File: config.mk
export PLATFORM = asap7
export DESIGN_NAME = game_phase_sequencer
export DESIGN_NICKNAME = d
export VERILOG_FILES = /design/src/rtl/game_phase_sequencer.sv
export SDC_FILE = /design/constraint.sdc
export NUM_CORES = 1
export LEC_CHECK = 0
export ABC_AREA = 1
export BUFFER_PORTS_ARGS = -buffer_cell BUFx2_ASAP7_75t_R
export CORE_MARGIN = 2.5
export CORE_UTILIZATION = 60
export CORNER = BC
export DETAILED_ROUTE_END_ITERATION = 8
export HOLD_SLACK_MARGIN = 5.0
export PLACE_DENSITY = 0.87
export SYNTH_ARGS = -nofsm -noshare
export SYNTH_HDL_FRONTEND = slang
export SYNTH_SLANG_ARGS = --single-unit
File: constraint.sdc
# times in ps, capacitances in fF
create_clock -name Clk100M -period 410 [get_ports Clk100M]
set_input_delay 82 -clock Clk100M [delete_from_list [all_inputs] [get_ports Clk100M]]
set_output_delay 82 -clock Clk100M [all_outputs]
set_load 1 [all_outputs]
File: src/rtl/game_phase_sequencer.sv
// ---------------------------------------------------------------------------
// game_phase_sequencer
//   Central FSM for one play-through. It steps PRELIM -> GAME -> ANSWER ->
//   POST -> JUDGE and times each phase from a 1 Hz square wave. It emits a
//   one-cycle pulse on entry to each timed phase. It tracks the current level
//   and sets the symbol-generator terminal count for that level. The Judge
//   result then either advances the level or ends the game in WIN or LOSE.
//
// Optional feature macro: SEQ_PAUSE_EN (adds the `pause` input, which freezes
//   all second-based timers while it is high).
//
// Ports
//   Clk100M     in   1   system clock
//   resetN      in   1   asynchronous active-low reset
//   Clk1Hz      in   1   raw 1 Hz square wave (synchronised internally)
//   start       in   1   pulse: start a game from IDLE / WIN / LOSE
//   judgeValid  in   1   pulse: Judge result valid (used only in JUDGE)
//   judgePass   in   1   qualified by judgeValid, 1 = level passed
//   pause       in   1   (SEQ_PAUSE_EN only) freeze timers
//   phase       out  3   IDLE=0 PRELIM=1 GAME=2 ANSWER=3 POST=4 JUDGE=5 WIN=6 LOSE=7
//   prelimSig   out  1   entry pulse, PRELIM
//   gameSig     out  1   entry pulse, GAME
//   answerSig   out  1   entry pulse, ANSWER
//   postSig     out  1   entry pulse, POST
//   secLeft     out  4   whole seconds remaining in a timed phase, else 0
//   curLevel    out  4   current level, 0-based
//   symGenMax   out  32  symbol generator terminal count for curLevel
//   victory     out  1   high while in WIN
//   lose        out  1   high while in LOSE
// ---------------------------------------------------------------------------
module game_phase_sequencer #(
    parameter int unsigned PRELIM_SEC    = 3,
    parameter int unsigned GAME_SEC      = 10,
    parameter int unsigned ANSWER_SEC    = 5,
    parameter int unsigned POST_SEC      = 3,
    parameter int unsigned JUDGE_TMO_SEC = 2,
    parameter int unsigned NUM_LEVELS    = 8,
    parameter int unsigned GEN_BASE      = 100_000_000,
    parameter int unsigned GEN_STEP      = 10_000_000,
    parameter int unsigned GEN_MIN       = 20_000_000
) (
    input  logic        Clk100M,
    input  logic        resetN,
    input  logic        Clk1Hz,
    input  logic        start,
    input  logic        judgeValid,
    input  logic        judgePass,
`ifdef SEQ_PAUSE_EN
    input  logic        pause,
`endif
    output logic [2:0]  phase,
    output logic        prelimSig,
    output logic        gameSig,
    output logic        answerSig,
    output logic        postSig,
    output logic [3:0]  secLeft,
    output logic [3:0]  curLevel,
    output logic [31:0] symGenMax,
    output logic        victory,
    output logic        lose
);

    typedef enum logic [2:0] {
        S_IDLE   = 3'd0,
        S_PRELIM = 3'd1,
        S_GAME   = 3'd2,
        S_ANSWER = 3'd3,
        S_POST   = 3'd4,
        S_JUDGE  = 3'd5,
        S_WIN    = 3'd6,
        S_LOSE   = 3'd7
    } state_t;

    localparam logic [3:0] PRELIM_L = 4'(PRELIM_SEC);
    localparam logic [3:0] GAME_L   = 4'(GAME_SEC);
    localparam logic [3:0] ANSWER_L = 4'(ANSWER_SEC);
    localparam logic [3:0] POST_L   = 4'(POST_SEC);
    localparam logic [3:0] TMO_L    = 4'(JUDGE_TMO_SEC);
    localparam logic [3:0] LAST_LVL = 4'(NUM_LEVELS - 1);

    // Terminal count for a level: GEN_BASE - lvl*GEN_STEP, clamped at zero
    // instead of wrapping, then floored at GEN_MIN.
    function automatic logic [31:0] gen_max(input logic [3:0] lvl);
        logic [63:0] dec;
        logic [63:0] rem;
        dec = 64'(lvl) * 64'(GEN_STEP);
        rem = (dec >= 64'(GEN_BASE)) ? 64'd0 : (64'(GEN_BASE) - dec);
        if (rem < 64'(GEN_MIN)) begin
            rem = 64'(GEN_MIN);
        end
        return rem[31:0];
    endfunction

    // 1 Hz synchroniser and rising-edge detect. The FSM consumes the tick on
    // the third clock edge after the raw rising edge.
    logic sync1_q, sync2_q, sync3_q;
    logic sec_tick, tick_en;

    always_ff @(posedge Clk100M or negedge resetN) begin
        if (!resetN) begin
            sync1_q <= 1'b0;
            sync2_q <= 1'b0;
            sync3_q <= 1'b0;
        end else begin
            sync1_q <= Clk1Hz;
            sync2_q <= sync1_q;
            sync3_q <= sync2_q;
        end
    end

    assign sec_tick = sync2_q & ~sync3_q;

`ifdef SEQ_PAUSE_EN
    assign tick_en = sec_tick & ~pause;
`else
    assign tick_en = sec_tick;
`endif

    state_t      state_q;
    logic        prelim_q, game_q, answer_q, post_q;
    logic        victory_q, lose_q;
    logic [3:0]  sec_q, tmo_q, level_q;
    logic [31:0] sym_q;

    always_ff @(posedge Clk100M or negedge resetN) begin
        if (!resetN) begin
            state_q   <= S_IDLE;
            prelim_q  <= 1'b0;
            game_q    <= 1'b0;
            answer_q  <= 1'b0;
            post_q    <= 1'b0;
            victory_q <= 1'b0;
            lose_q    <= 1'b0;
            sec_q     <= 4'd0;
            tmo_q     <= 4'd0;
            level_q   <= 4'd0;
            sym_q     <= GEN_BASE;
        end else begin
            // Entry pulses are high for exactly one cycle.
            prelim_q <= 1'b0;
            game_q   <= 1'b0;
            answer_q <= 1'b0;
            post_q   <= 1'b0;
            // Follows level_q with one cycle of delay.
            sym_q    <= gen_max(level_q);

            case (state_q)
                S_IDLE, S_WIN, S_LOSE: begin
                    if (start) begin
                        state_q   <= S_PRELIM;
                        sec_q     <= PRELIM_L;
                        prelim_q  <= 1'b1;
                        level_q   <= 4'd0;
                        victory_q <= 1'b0;
                        lose_q    <= 1'b0;
                    end
                end
                S_PRELIM: begin
                    if (tick_en) begin
                        if (sec_q == 4'd1) begin
                            state_q <= S_GAME;
                            sec_q   <= GAME_L;
                            game_q  <= 1'b1;
                        end else begin
                            sec_q <= sec_q - 4'd1;
                        end
                    end
                end
                S_GAME: begin
                    if (tick_en) begin
                        if (sec_q == 4'd1) begin
                            state_q  <= S_ANSWER;
                            sec_q    <= ANSWER_L;
                            answer_q <= 1'b1;
                        end else begin
                            sec_q <= sec_q - 4'd1;
                        end
                    end
                end
                S_ANSWER: begin
                    if (tick_en) begin
                        if (sec_q == 4'd1) begin
                            state_q <= S_POST;
                            sec_q   <= POST_L;
                            post_q  <= 1'b1;
                        end else begin
                            sec_q <= sec_q - 4'd1;
                        end
                    end
                end
                S_POST: begin
                    if (tick_en) begin
                        if (sec_q == 4'd1) begin
                            state_q <= S_JUDGE;
                            sec_q   <= 4'd0;
                            tmo_q   <= TMO_L;
                        end else begin
                            sec_q <= sec_q - 4'd1;
                        end
                    end
                end
                S_JUDGE: begin
                    // A Judge result wins over a timeout expiring on the same edge.
                    if (judgeValid) begin
                        if (!judgePass) begin
                            state_q <= S_LOSE;
                            lose_q  <= 1'b1;
                        end else if (level_q == LAST_LVL) begin
                            state_q   <= S_WIN;
                            victory_q <= 1'b1;
                        end else begin
                            state_q  <= S_PRELIM;
                            sec_q    <= PRELIM_L;
                            prelim_q <= 1'b1;
                            level_q  <= level_q + 4'd1;
                        end
                    end else if (tick_en) begin
                        if (tmo_q == 4'd1) begin
                            state_q <= S_LOSE;
                            lose_q  <= 1'b1;
                        end else begin
                            tmo_q <= tmo_q - 4'd1;
                        end
                    end
                end
                default: begin
                    state_q <= S_IDLE;
                    sec_q   <= 4'd0;
                end
            endcase
        end
    end

    assign phase     = state_q;
    assign prelimSig = prelim_q;
    assign gameSig   = game_q;
    assign answerSig = answer_q;
    assign postSig   = post_q;
    assign secLeft   = sec_q;
    assign curLevel  = level_q;
    assign symGenMax = sym_q;
    assign victory   = victory_q;
    assign lose      = lose_q;

endmodule
# Yosys cells after proc, flatten, opt, wreduce, memory -nomap -nowiden

Cells that the tools add are included.
Widths: inputs -> output; s select.

Magnitude comparators: 2
Multiply operators: 1
Equality and inequality tests: 29
Bitwise logic cells: 2
Reduce and logical (&&, ||, !) cells: 10
Add/sub/neg operators: 4
Mux-type cells: 61

Operators by type and width:

| kind                   | count |
|---|---|
| $mux 4                 | 21 |
| $lt 64x25->1 const B   | 1 |
| $mux 64                | 1 |
| $mux 3                 | 14 |
| $mux 32                | 1 |
| $ne 2x2->1 const B     | 16 |
| $sub 27x28->29 const A | 1 |
| $ge 28x27->1 const B   | 1 |
| $pmux 4 s6             | 1 |
| $mul 4x17->21 const B  | 1 |
| $pmux 3 s6             | 1 |
| $mux 1                 | 17 |
| $pmux 4 s2             | 2 |
| $reduce_and 5->1       | 3 |
| $eq 3x3->1 const B     | 4 |
| $reduce_and 11->1      | 1 |
| $ne 3x3->1 const B     | 3 |
| $eq 4x1->1 const B     | 2 |
| $reduce_and 8->1       | 1 |
| $sub 4x1->4 const B    | 2 |
| $eq 3x2->1 const B     | 2 |
| $pmux 1 s2             | 3 |
| $reduce_and 6->1       | 1 |
| $add 4x1->4 const B    | 1 |
| 7 further kinds        | 8 |

Output and inout bits: 49
Input port bits: 6
Logic and storage cells: 123
Bits in registers: 56

# Logic depth before layout (Yosys ltp)

Gate-level depths: netlist (run 1).

Word-level depth: 5
Gate-level depth with buffers: 9
Gate-level depth less buffers: 8

# Worst setup path before layout (run 1)

OpenSTA, ideal clock, no wires.

Path type: input port to flip-flop
Start point: input port judgePass
End point: register sec_q[1] (netlist: secLeft[1])
Data arrival time: 172.8 ps
Cell stages on the path: 6
Setup time: 15.1 ps
Setup slack: 222.1 ps
Cell sequence: NAND2x1 > OAI21x1 > NAND2x2 > INVx3 > NAND2x2 > OAI21x1

Cells in the longest elaborated chain, start to end: 2

RTL lines:

| what                              | line | text |
|---|---|---|
| from (decl)                       | 47   | `input logic judgePass,` |
| $ne 2x2->1 (no source line)       | n/a  |  |
| $reduce_and 8->1 (no source line) | n/a  |  |
| to (signal assigned)              | 165  | `sec_q <= sec_q - 4'd1;` |
| to (signal assigned)              | 176  | `sec_q <= sec_q - 4'd1;` |
| to (signal assigned)              | 187  | `sec_q <= sec_q - 4'd1;` |
| to (decl)                         | 122  | `logic [3:0] sec_q, tmo_q, level_q;` |

No other way between the ends.
A chain may end at the register's enable or synchronous reset.

# Final worst setup path (run 1)

Start point: register level_q[0] (netlist: curLevel[0])
End point: output port curLevel[0]

RTL lines:

| what                   | line | text |
|---|---|---|
| from (decl)            | 122  |  |
| from (signal assigned) | 215  | `level_q <= level_q + 4'd1;` |
| to (decl)              | 57   | `output logic [3:0] curLevel,` |

No word-level cell between the ends.

==> flow_summary.toml, run 1 <==
[synth]
synth_common_cells = "INVx1 (46), DFFASRHQNx1 (39), NOR2x1 (35)"
synthCells = 262
synth_area_leaders = "DFFASRHQNx1 (42%), NOR2x1 (8.8%), OAI21x1 (6.0%), INVx1 (5.8%), NAND2x1 (5.8%)"
ys.warnings.count = 1
synth-seq-cells = 39
synth_cell_types = 31
ys_async_sr_fraction = 1.00
synth_area_um2 = 35.0
synthSimpleGateAreaFrac = 0.279
synth_fa_ha_area_frac = 0
synth_xor_xnor_area_share = 0.0138
synth-main-ff-cell = "DFFASRHQNx1"
yosys.area.top_type = "DFFASRHQNx1"
synth-compound-area-share = 0.140
synth.most_common_cell = "INVx1"
synth.top_cell.area_share = 0.423
synth.avg_cell_area_um2 = 0.133
yosysSeqAreaShare = 0.423
synth_comb_area_leader = "simple AND/OR/NAND/NOR gates"

[global_route]
grt_pass1_wl_um = 1010
grt-ovfl-total = 0
grt.total_usage = 0.0484
grt_max_degree = 40
grt_pass1_vias = 2021

[sta]
setup_viol = 0
skew_ps = 4.61
worstMarginPinSlew_ps = 138
hold_viol = 0
period_share = 0.603
fin_crit_ps = 247
finalMaxSlewViolations = 0
fin_tns_setup_ps = 0
slew_headroom = 0.569
rsz0062_at_grt = "no"
fin_ws_ps = 163
max_freq_mhz = 4050

[setup_path]
path_class = "flop to primary output"
r2r_cells = 8
cp.required_ps = 328
regToRegEndpoint = "secLeft[1]"
crit_chain = "INVx1 > BUFx2"
cp_num_buf_inv = 2
slowest_stage = "DFFASRHQNx1"
cp_data_arrival_time_ps = 165
endpoint_kind = "primary output"
cp_max_fo = 7
cpLargestDelayFamily = "flip-flops"
rr_startpoint = "curLevel[2]"
cpPeakStageDelay_ps = 70
r2r_slack_ps = 195
start_kind = "flop"

[cells_and_area]
nFillCells = 302
drive_gt1_frac = 0.265
final_util = 0.730
diodes = 0
syn2layout_area_growth_pct = 15.1
final_nets = 341
layout.cells.non_filler = 390

[die]
die_h_um = 12.6
die_x_um = 12.6
dieArea_um2 = 160
io_pins = 55
coreArea_um2 = 55.1
start_util = 0.634
row_count = 27

[placement]
gp_congestion = 0.514
placed_cells = 382
pre_cts_slack_ps = 200
port_buffers = 42
dp_hpwl_um = 533

[flow_run]
drv_cap = 0

[power]
p_total_w = 0.000784
peakVddDrop_v = 0.00395
leakage_nw = 19.6
power.density_nw_per_um2 = 19500

[detailed_routing]
detail_route.wl_per_cell_um = 1.61
viasPerCell = 5.62
wl_um = 628
drc = 0
drt_iter0_drc = 52
dr.pass1.iters = 2
vias = 2193
drt.antenna.violating_nets = 0

[clock_tree]
ctsResizeCount = 0
cts_hold_buf = 0
numCtsBuffers = 5
clock-root-buffer = "BUFx2"
post-cts-setup-buffer-count = 0
clkLatencyLatePin_ps = 41
h-tree-depth = 2
clockBufferDepth = 2
cts_tree = "built"
clk_pin_slew_ps = 29
clock-sinks = 39

[min_path]
holdPathStages = 1
holdPathEnd = "sync2_q"
hp-start = "sync1_q"
hp-class = "flop to flop"

[run_status]
outcome = "finished, final reports clean"
[placed cells by master, fill, tap and decap left out, types with 3 or more instances in the layout]
cell,synthesis,final
AND2x2,5,5
AND3x1,7,7
AO21x1,6,6
AOI21x1,8,8
BUFx2,17,47
DFFASRHQNx1,39,39
INVx1,46,46
INVx2,4,4
INVx4,2,3
NAND2x1,23,23
NAND2x2,9,9
NAND3x1,3,3
NOR2x1,35,35
NOR2x2,5,5
NOR3x1,5,5
OA21x2,7,7
OAI21x1,18,18
OR4x1,3,3
TIEHIx1,1,39
TIELOx1,1,12
[per-layer routing]
layer / vias up / wire length [um] / GRT usage
M7: - / 0 / 0
M6: 0 / 0 / 0
M5: 2 / 18 / 0.0120
M4: 33 / 92 / 0.0327
M3: 143 / 304 / 0.0959
M2: 1149 / 212 / 0.0953
M1: 866 / - / -
[power breakdown]
| group | total (W) | switching, W | internal (W) |
|---|---|---|---|
| Sequential | 0.000242 | 0.0000535 | 0.000189 |
| Combinational | 0.000460 | 0.000286 | 0.000173 |
| Clock | 0.0000823 | 0.0000510 | 0.0000313 |
[logic make-up after synthesis]
| kind of cell | Yosys count |
|---|---|
| flops | 39 |
| xor+xnor | 3 |
| buf+inv | 80 |
| other cells | 2 |
| compound gates | 43 |
| simple gates | 95 |
[layout make-up]
class                   count  area, um^2  share of cell area
clock buffers               6       0.539              0.0134
clock inverters             2       0.190             0.00471
inverters                  55        2.74              0.0681
multi-input cells         141        15.1               0.376
flip-flops and latches     39        14.8               0.367
well taps                  54        1.57              0.0391
tie cells                  51        2.23              0.0554
repair buffers             42        3.06              0.0761
[sequential cells by signal (all words and copies together), names as in the netlist, 3 cells and up]
register / count
symGenMax: 15
curLevel: 4
secLeft: 4
tmo_q: 4
phase: 3
[through the flow]
step	hold WS [ps]	cell area [um^2]
after global routing	33.0	40.2
final	31.8	40.2
after CTS	31.9	40.2
after floorplan	30.8	37.1
after detailed placement	31.5	39.5
after global placement	30.9	39.5
[worst reg2reg max path: cells and delay by family, from the launching register on]
kind	cells	stage delay (ps)
simple gates	4	66
buf+inv	2	26
compound gates	2	38
flops	1	74
[worst max-delay path by stage]
stage / from / end / slack, ps / depth (start not counted)
after floorplan: judgePass / secLeft[1] / 222 / 6
after global placement: curLevel[2] / secLeft[2] / 202 / 8
after detailed placement: curLevel[2] / secLeft[1] / 200 / 8
after CTS: curLevel[3] / curLevel[3] / 162 / 2
after global routing: curLevel[0] / curLevel[0] / 156 / 2
final: curLevel[0] / curLevel[0] / 163 / 2
Power figures use the tool's default switching activity.
==> run 2, diff against run 1 <==
--- a/config.mk
+++ b/config.mk
@@ -5,14 +5,14 @@
 export SDC_FILE = /design/constraint.sdc
 export NUM_CORES = 1
 export LEC_CHECK = 0
-export ABC_AREA = 1
+export ABC_AREA = 0
 export BUFFER_PORTS_ARGS = -buffer_cell BUFx2_ASAP7_75t_R
 export CORE_MARGIN = 2.5
-export CORE_UTILIZATION = 60
+export CORE_UTILIZATION = 49
 export CORNER = BC
 export DETAILED_ROUTE_END_ITERATION = 8
 export HOLD_SLACK_MARGIN = 5.0
-export PLACE_DENSITY = 0.87
+export PLACE_DENSITY = 0.77
 export SYNTH_ARGS = -nofsm -noshare
 export SYNTH_HDL_FRONTEND = slang
 export SYNTH_SLANG_ARGS = --single-unit
==> constraint.sdc (replaced) <==
# times in ps, capacitances in fF
create_clock -name Clk100M -period 200 [get_ports Clk100M]
set_input_delay 40 -clock Clk100M [delete_from_list [all_inputs] [get_ports Clk100M]]
set_output_delay 40 -clock Clk100M [all_outputs]
set_load 1 [all_outputs]
==> run 2 against run 1 <==
Against the previous run: worst hold slack got worse by 23 ps; utilization fell by 10 points; synthesized area fell by 8.7%; clock skew fell by 0.82 ps; sequential cell count did not move; routed wire length rose by 6.5%; synthesized cell count fell by 9.5%; largest cell class is now registers; sequential share of layout area rose by 0.73 points.
==> flow_summary.toml, run 2 <==
[sta]
fin_tns_setup_ps = 0
setup_viol = 0
finalMaxSlewViolations = 0
worstMarginPinSlew_ps = 60.1
rsz0062_at_grt = "no"
slew_headroom = 0.812
fin_crit_ps = 193
skew_ps = 3.79
max_freq_mhz = 5170
period_share = 0.966
hold_viol = 0

[die]
die_x_um = 13.1
die_h_um = 13.1
row_count = 29
dieArea_um2 = 171
io_pins = 55
start_util = 0.510
coreArea_um2 = 62.6

[setup_path]
cp_data_arrival_time_ps = 153
cp.required_ps = 160
cp_max_fo = 5
r2r_cells = 5
endpoint = "phase[0]"
cpPeakStageDelay_ps = 62
r2r_slack_ps = 8
critPathLaunch = "phase[0]"
start_kind = "flop"
slowest_stage = "DFFASRHQNx1"
endpoint_kind = "primary output"
path_class = "flop to primary output"
rr_startpoint = "phase[2]"
cpLargestDelayFamily = "flip-flops"
cp_num_buf_inv = 3
regToRegEndpoint = "secLeft[0]"
crit_chain = "INVx2 > BUFx3 > BUFx2"
crit_cells = 3

[cells_and_area]
final_nets = 342
syn2layout_area_growth_pct = 23.6
final_common_cell = "BUFx2"
largest_register_ffs = 15
mostFrequentLayoutCells = "BUFx2 (50), INVx1 (41), DFFASRHQNx1 (39), TIEHIx1 (39), BUFx3 (25)"
drive_gt1_frac = 0.359
diodes = 0

[synth]
synth_fa_ha_area_frac = 0
synth-compound-area-share = 0.144
synth-main-ff-cell = "DFFASRHQNx1"
yosys.area.top_type = "DFFASRHQNx1"
synth.avg_cell_area_um2 = 0.135
synth_area_um2 = 31.9
synth_common_cells = "INVx1 (41), DFFASRHQNx1 (39), BUFx2 (21)"
synth.most_common_cell = "INVx1"
synthCells = 237
synth-seq-cells = 39
ys_async_sr_fraction = 1.00
ys.warnings.count = 1
synthSimpleGateAreaFrac = 0.228
yosysSeqAreaShare = 0.463
synth_area_leaders = "DFFASRHQNx1 (46%), INVx1 (5.6%), BUFx2 (4.8%), OA21x2 (4.5%), NAND2x1 (3.8%)"
synth.top_cell.area_share = 0.463
synth_cell_types = 35
synth_comb_area_leader = "simple AND/OR/NAND/NOR gates"
synth_xor_xnor_area_share = 0.0205

[power]
power.internal_w = 0.000824
power.density_nw_per_um2 = 34800
p_sw_frac = 0.400
switchingPower_w = 0.000550
peakVddDrop_v = 0.00807
leakage_nw = 21.6
p_seq_frac = 0.295
p_total_w = 0.00137
combinationalPowerShare = 0.600
clkPwrFrac = 0.105

[clock_tree]
clock-sinks = 39
h-tree-depth = 2
ctsResizeCount = 0
clk_pin_slew_ps = 27
numCtsBuffers = 5
cts_tree = "built"
clockBufferDepth = 2
clkLatencyLatePin_ps = 40
clock-root-buffer = "BUFx2"

[global_route]
grt_max_degree = 25
grt_pass1_vias = 2158
grt-ovfl-total = 0
grt.total_usage = 0.0485
grt_pass1_wl_um = 1060

[detailed_routing]
m2Wirelength_um = 231
drt_iter0_drc = 98
dr_wl_m3_um = 319
detail_route.wl_per_cell_um = 1.69
wl_um = 669
drt.antenna.violating_nets = 0
vias = 2246
viasPerCell = 5.69
dr.pass1.iters = 3
m4_length_um = 93
drc = 0

[min_path]
hp-class = "primary input to flop"
holdPathStages = 2

[run_status]
outcome = "finished, final reports clean"

[flow_run]
drv_cap = 0

[placement]
port_buffers = 42
dp_hpwl_um = 556
gp_congestion = 0.525
## run 2: timing repair
action | 4_1_cts | 5_1_grt
hold buffers | 2 | 0
setup endpoints to repair | 0 | 3
setup buffers | 0 | 3
hold endpoints to repair | 7 | 0
## run 2: metal layers
metal  GRT usage  up-vias  part of all wire
M1             -      894                 -
M2        0.0941     1203              0.35
M3        0.0987      124              0.48
M4        0.0285       25              0.14
M5        0.0148        0             0.036
M6             0        0                 0
M7             0        -                 0
## run 2: cell families after synthesis
family	Yosys count
AOI/OAI and AO/OA	42
xor gates and xnor gates	4
buffers and inverters	73
DFF	39
other	2
and+or+nand+nor	77
## run 2: worst min-delay path by stage
stage / start / slack, ps / endpoint
finish: Clk1Hz / 8 / sync1_q
global placement: sync1_q / 31 / sync2_q
floorplan: resetN / 14 / symGenMax[13]
global route: Clk1Hz / 6 / sync1_q
CTS: Clk1Hz / 8 / sync1_q
detailed placement: sync1_q / 32 / sync2_q
## run 2: power by group through the flow
stage / Sequential (W) / Combinational [W] / Clock (W)
after floorplan: 0.000429 / 0.000616 / 0
after global placement: 0.000415 / 0.000798 / 0
after detailed placement: 0.000418 / 0.000805 / 0
after CTS: 0.000410 / 0.000809 / 0.000146
after global routing: 0.000410 / 0.000868 / 0.000155
final: 0.000406 / 0.000824 / 0.000144
## run 2: area by class of cell
cell class | count | area [um^2]
fill | 372 | 23.1
inverter | 46 | 2.08
clock inverter | 2 | 0.146
multi-input combinational | 123 | 12.5
sequential | 39 | 14.8
timing repair buffer | 70 | 5.54
tie | 51 | 2.23
clock buffer | 6 | 0.437
tap | 58 | 1.69
## run 2: metrics by stage
stage,setup slack [ps],hold slack [ps],std cells,instance area [um^2],util
6_report,6.71,8.30,395,39.5,0.630
5_1_grt,0.199,6.46,395,39.5,0.630
4_1_cts,3.88,7.63,392,39.2,0.626
3_5_place_dp,8.65,31.7,382,38.5,0.615
3_3_place_gp,11.8,31.0,382,38.5,0.615
2_1_floorplan,3.32,14.2,286,34.1,-
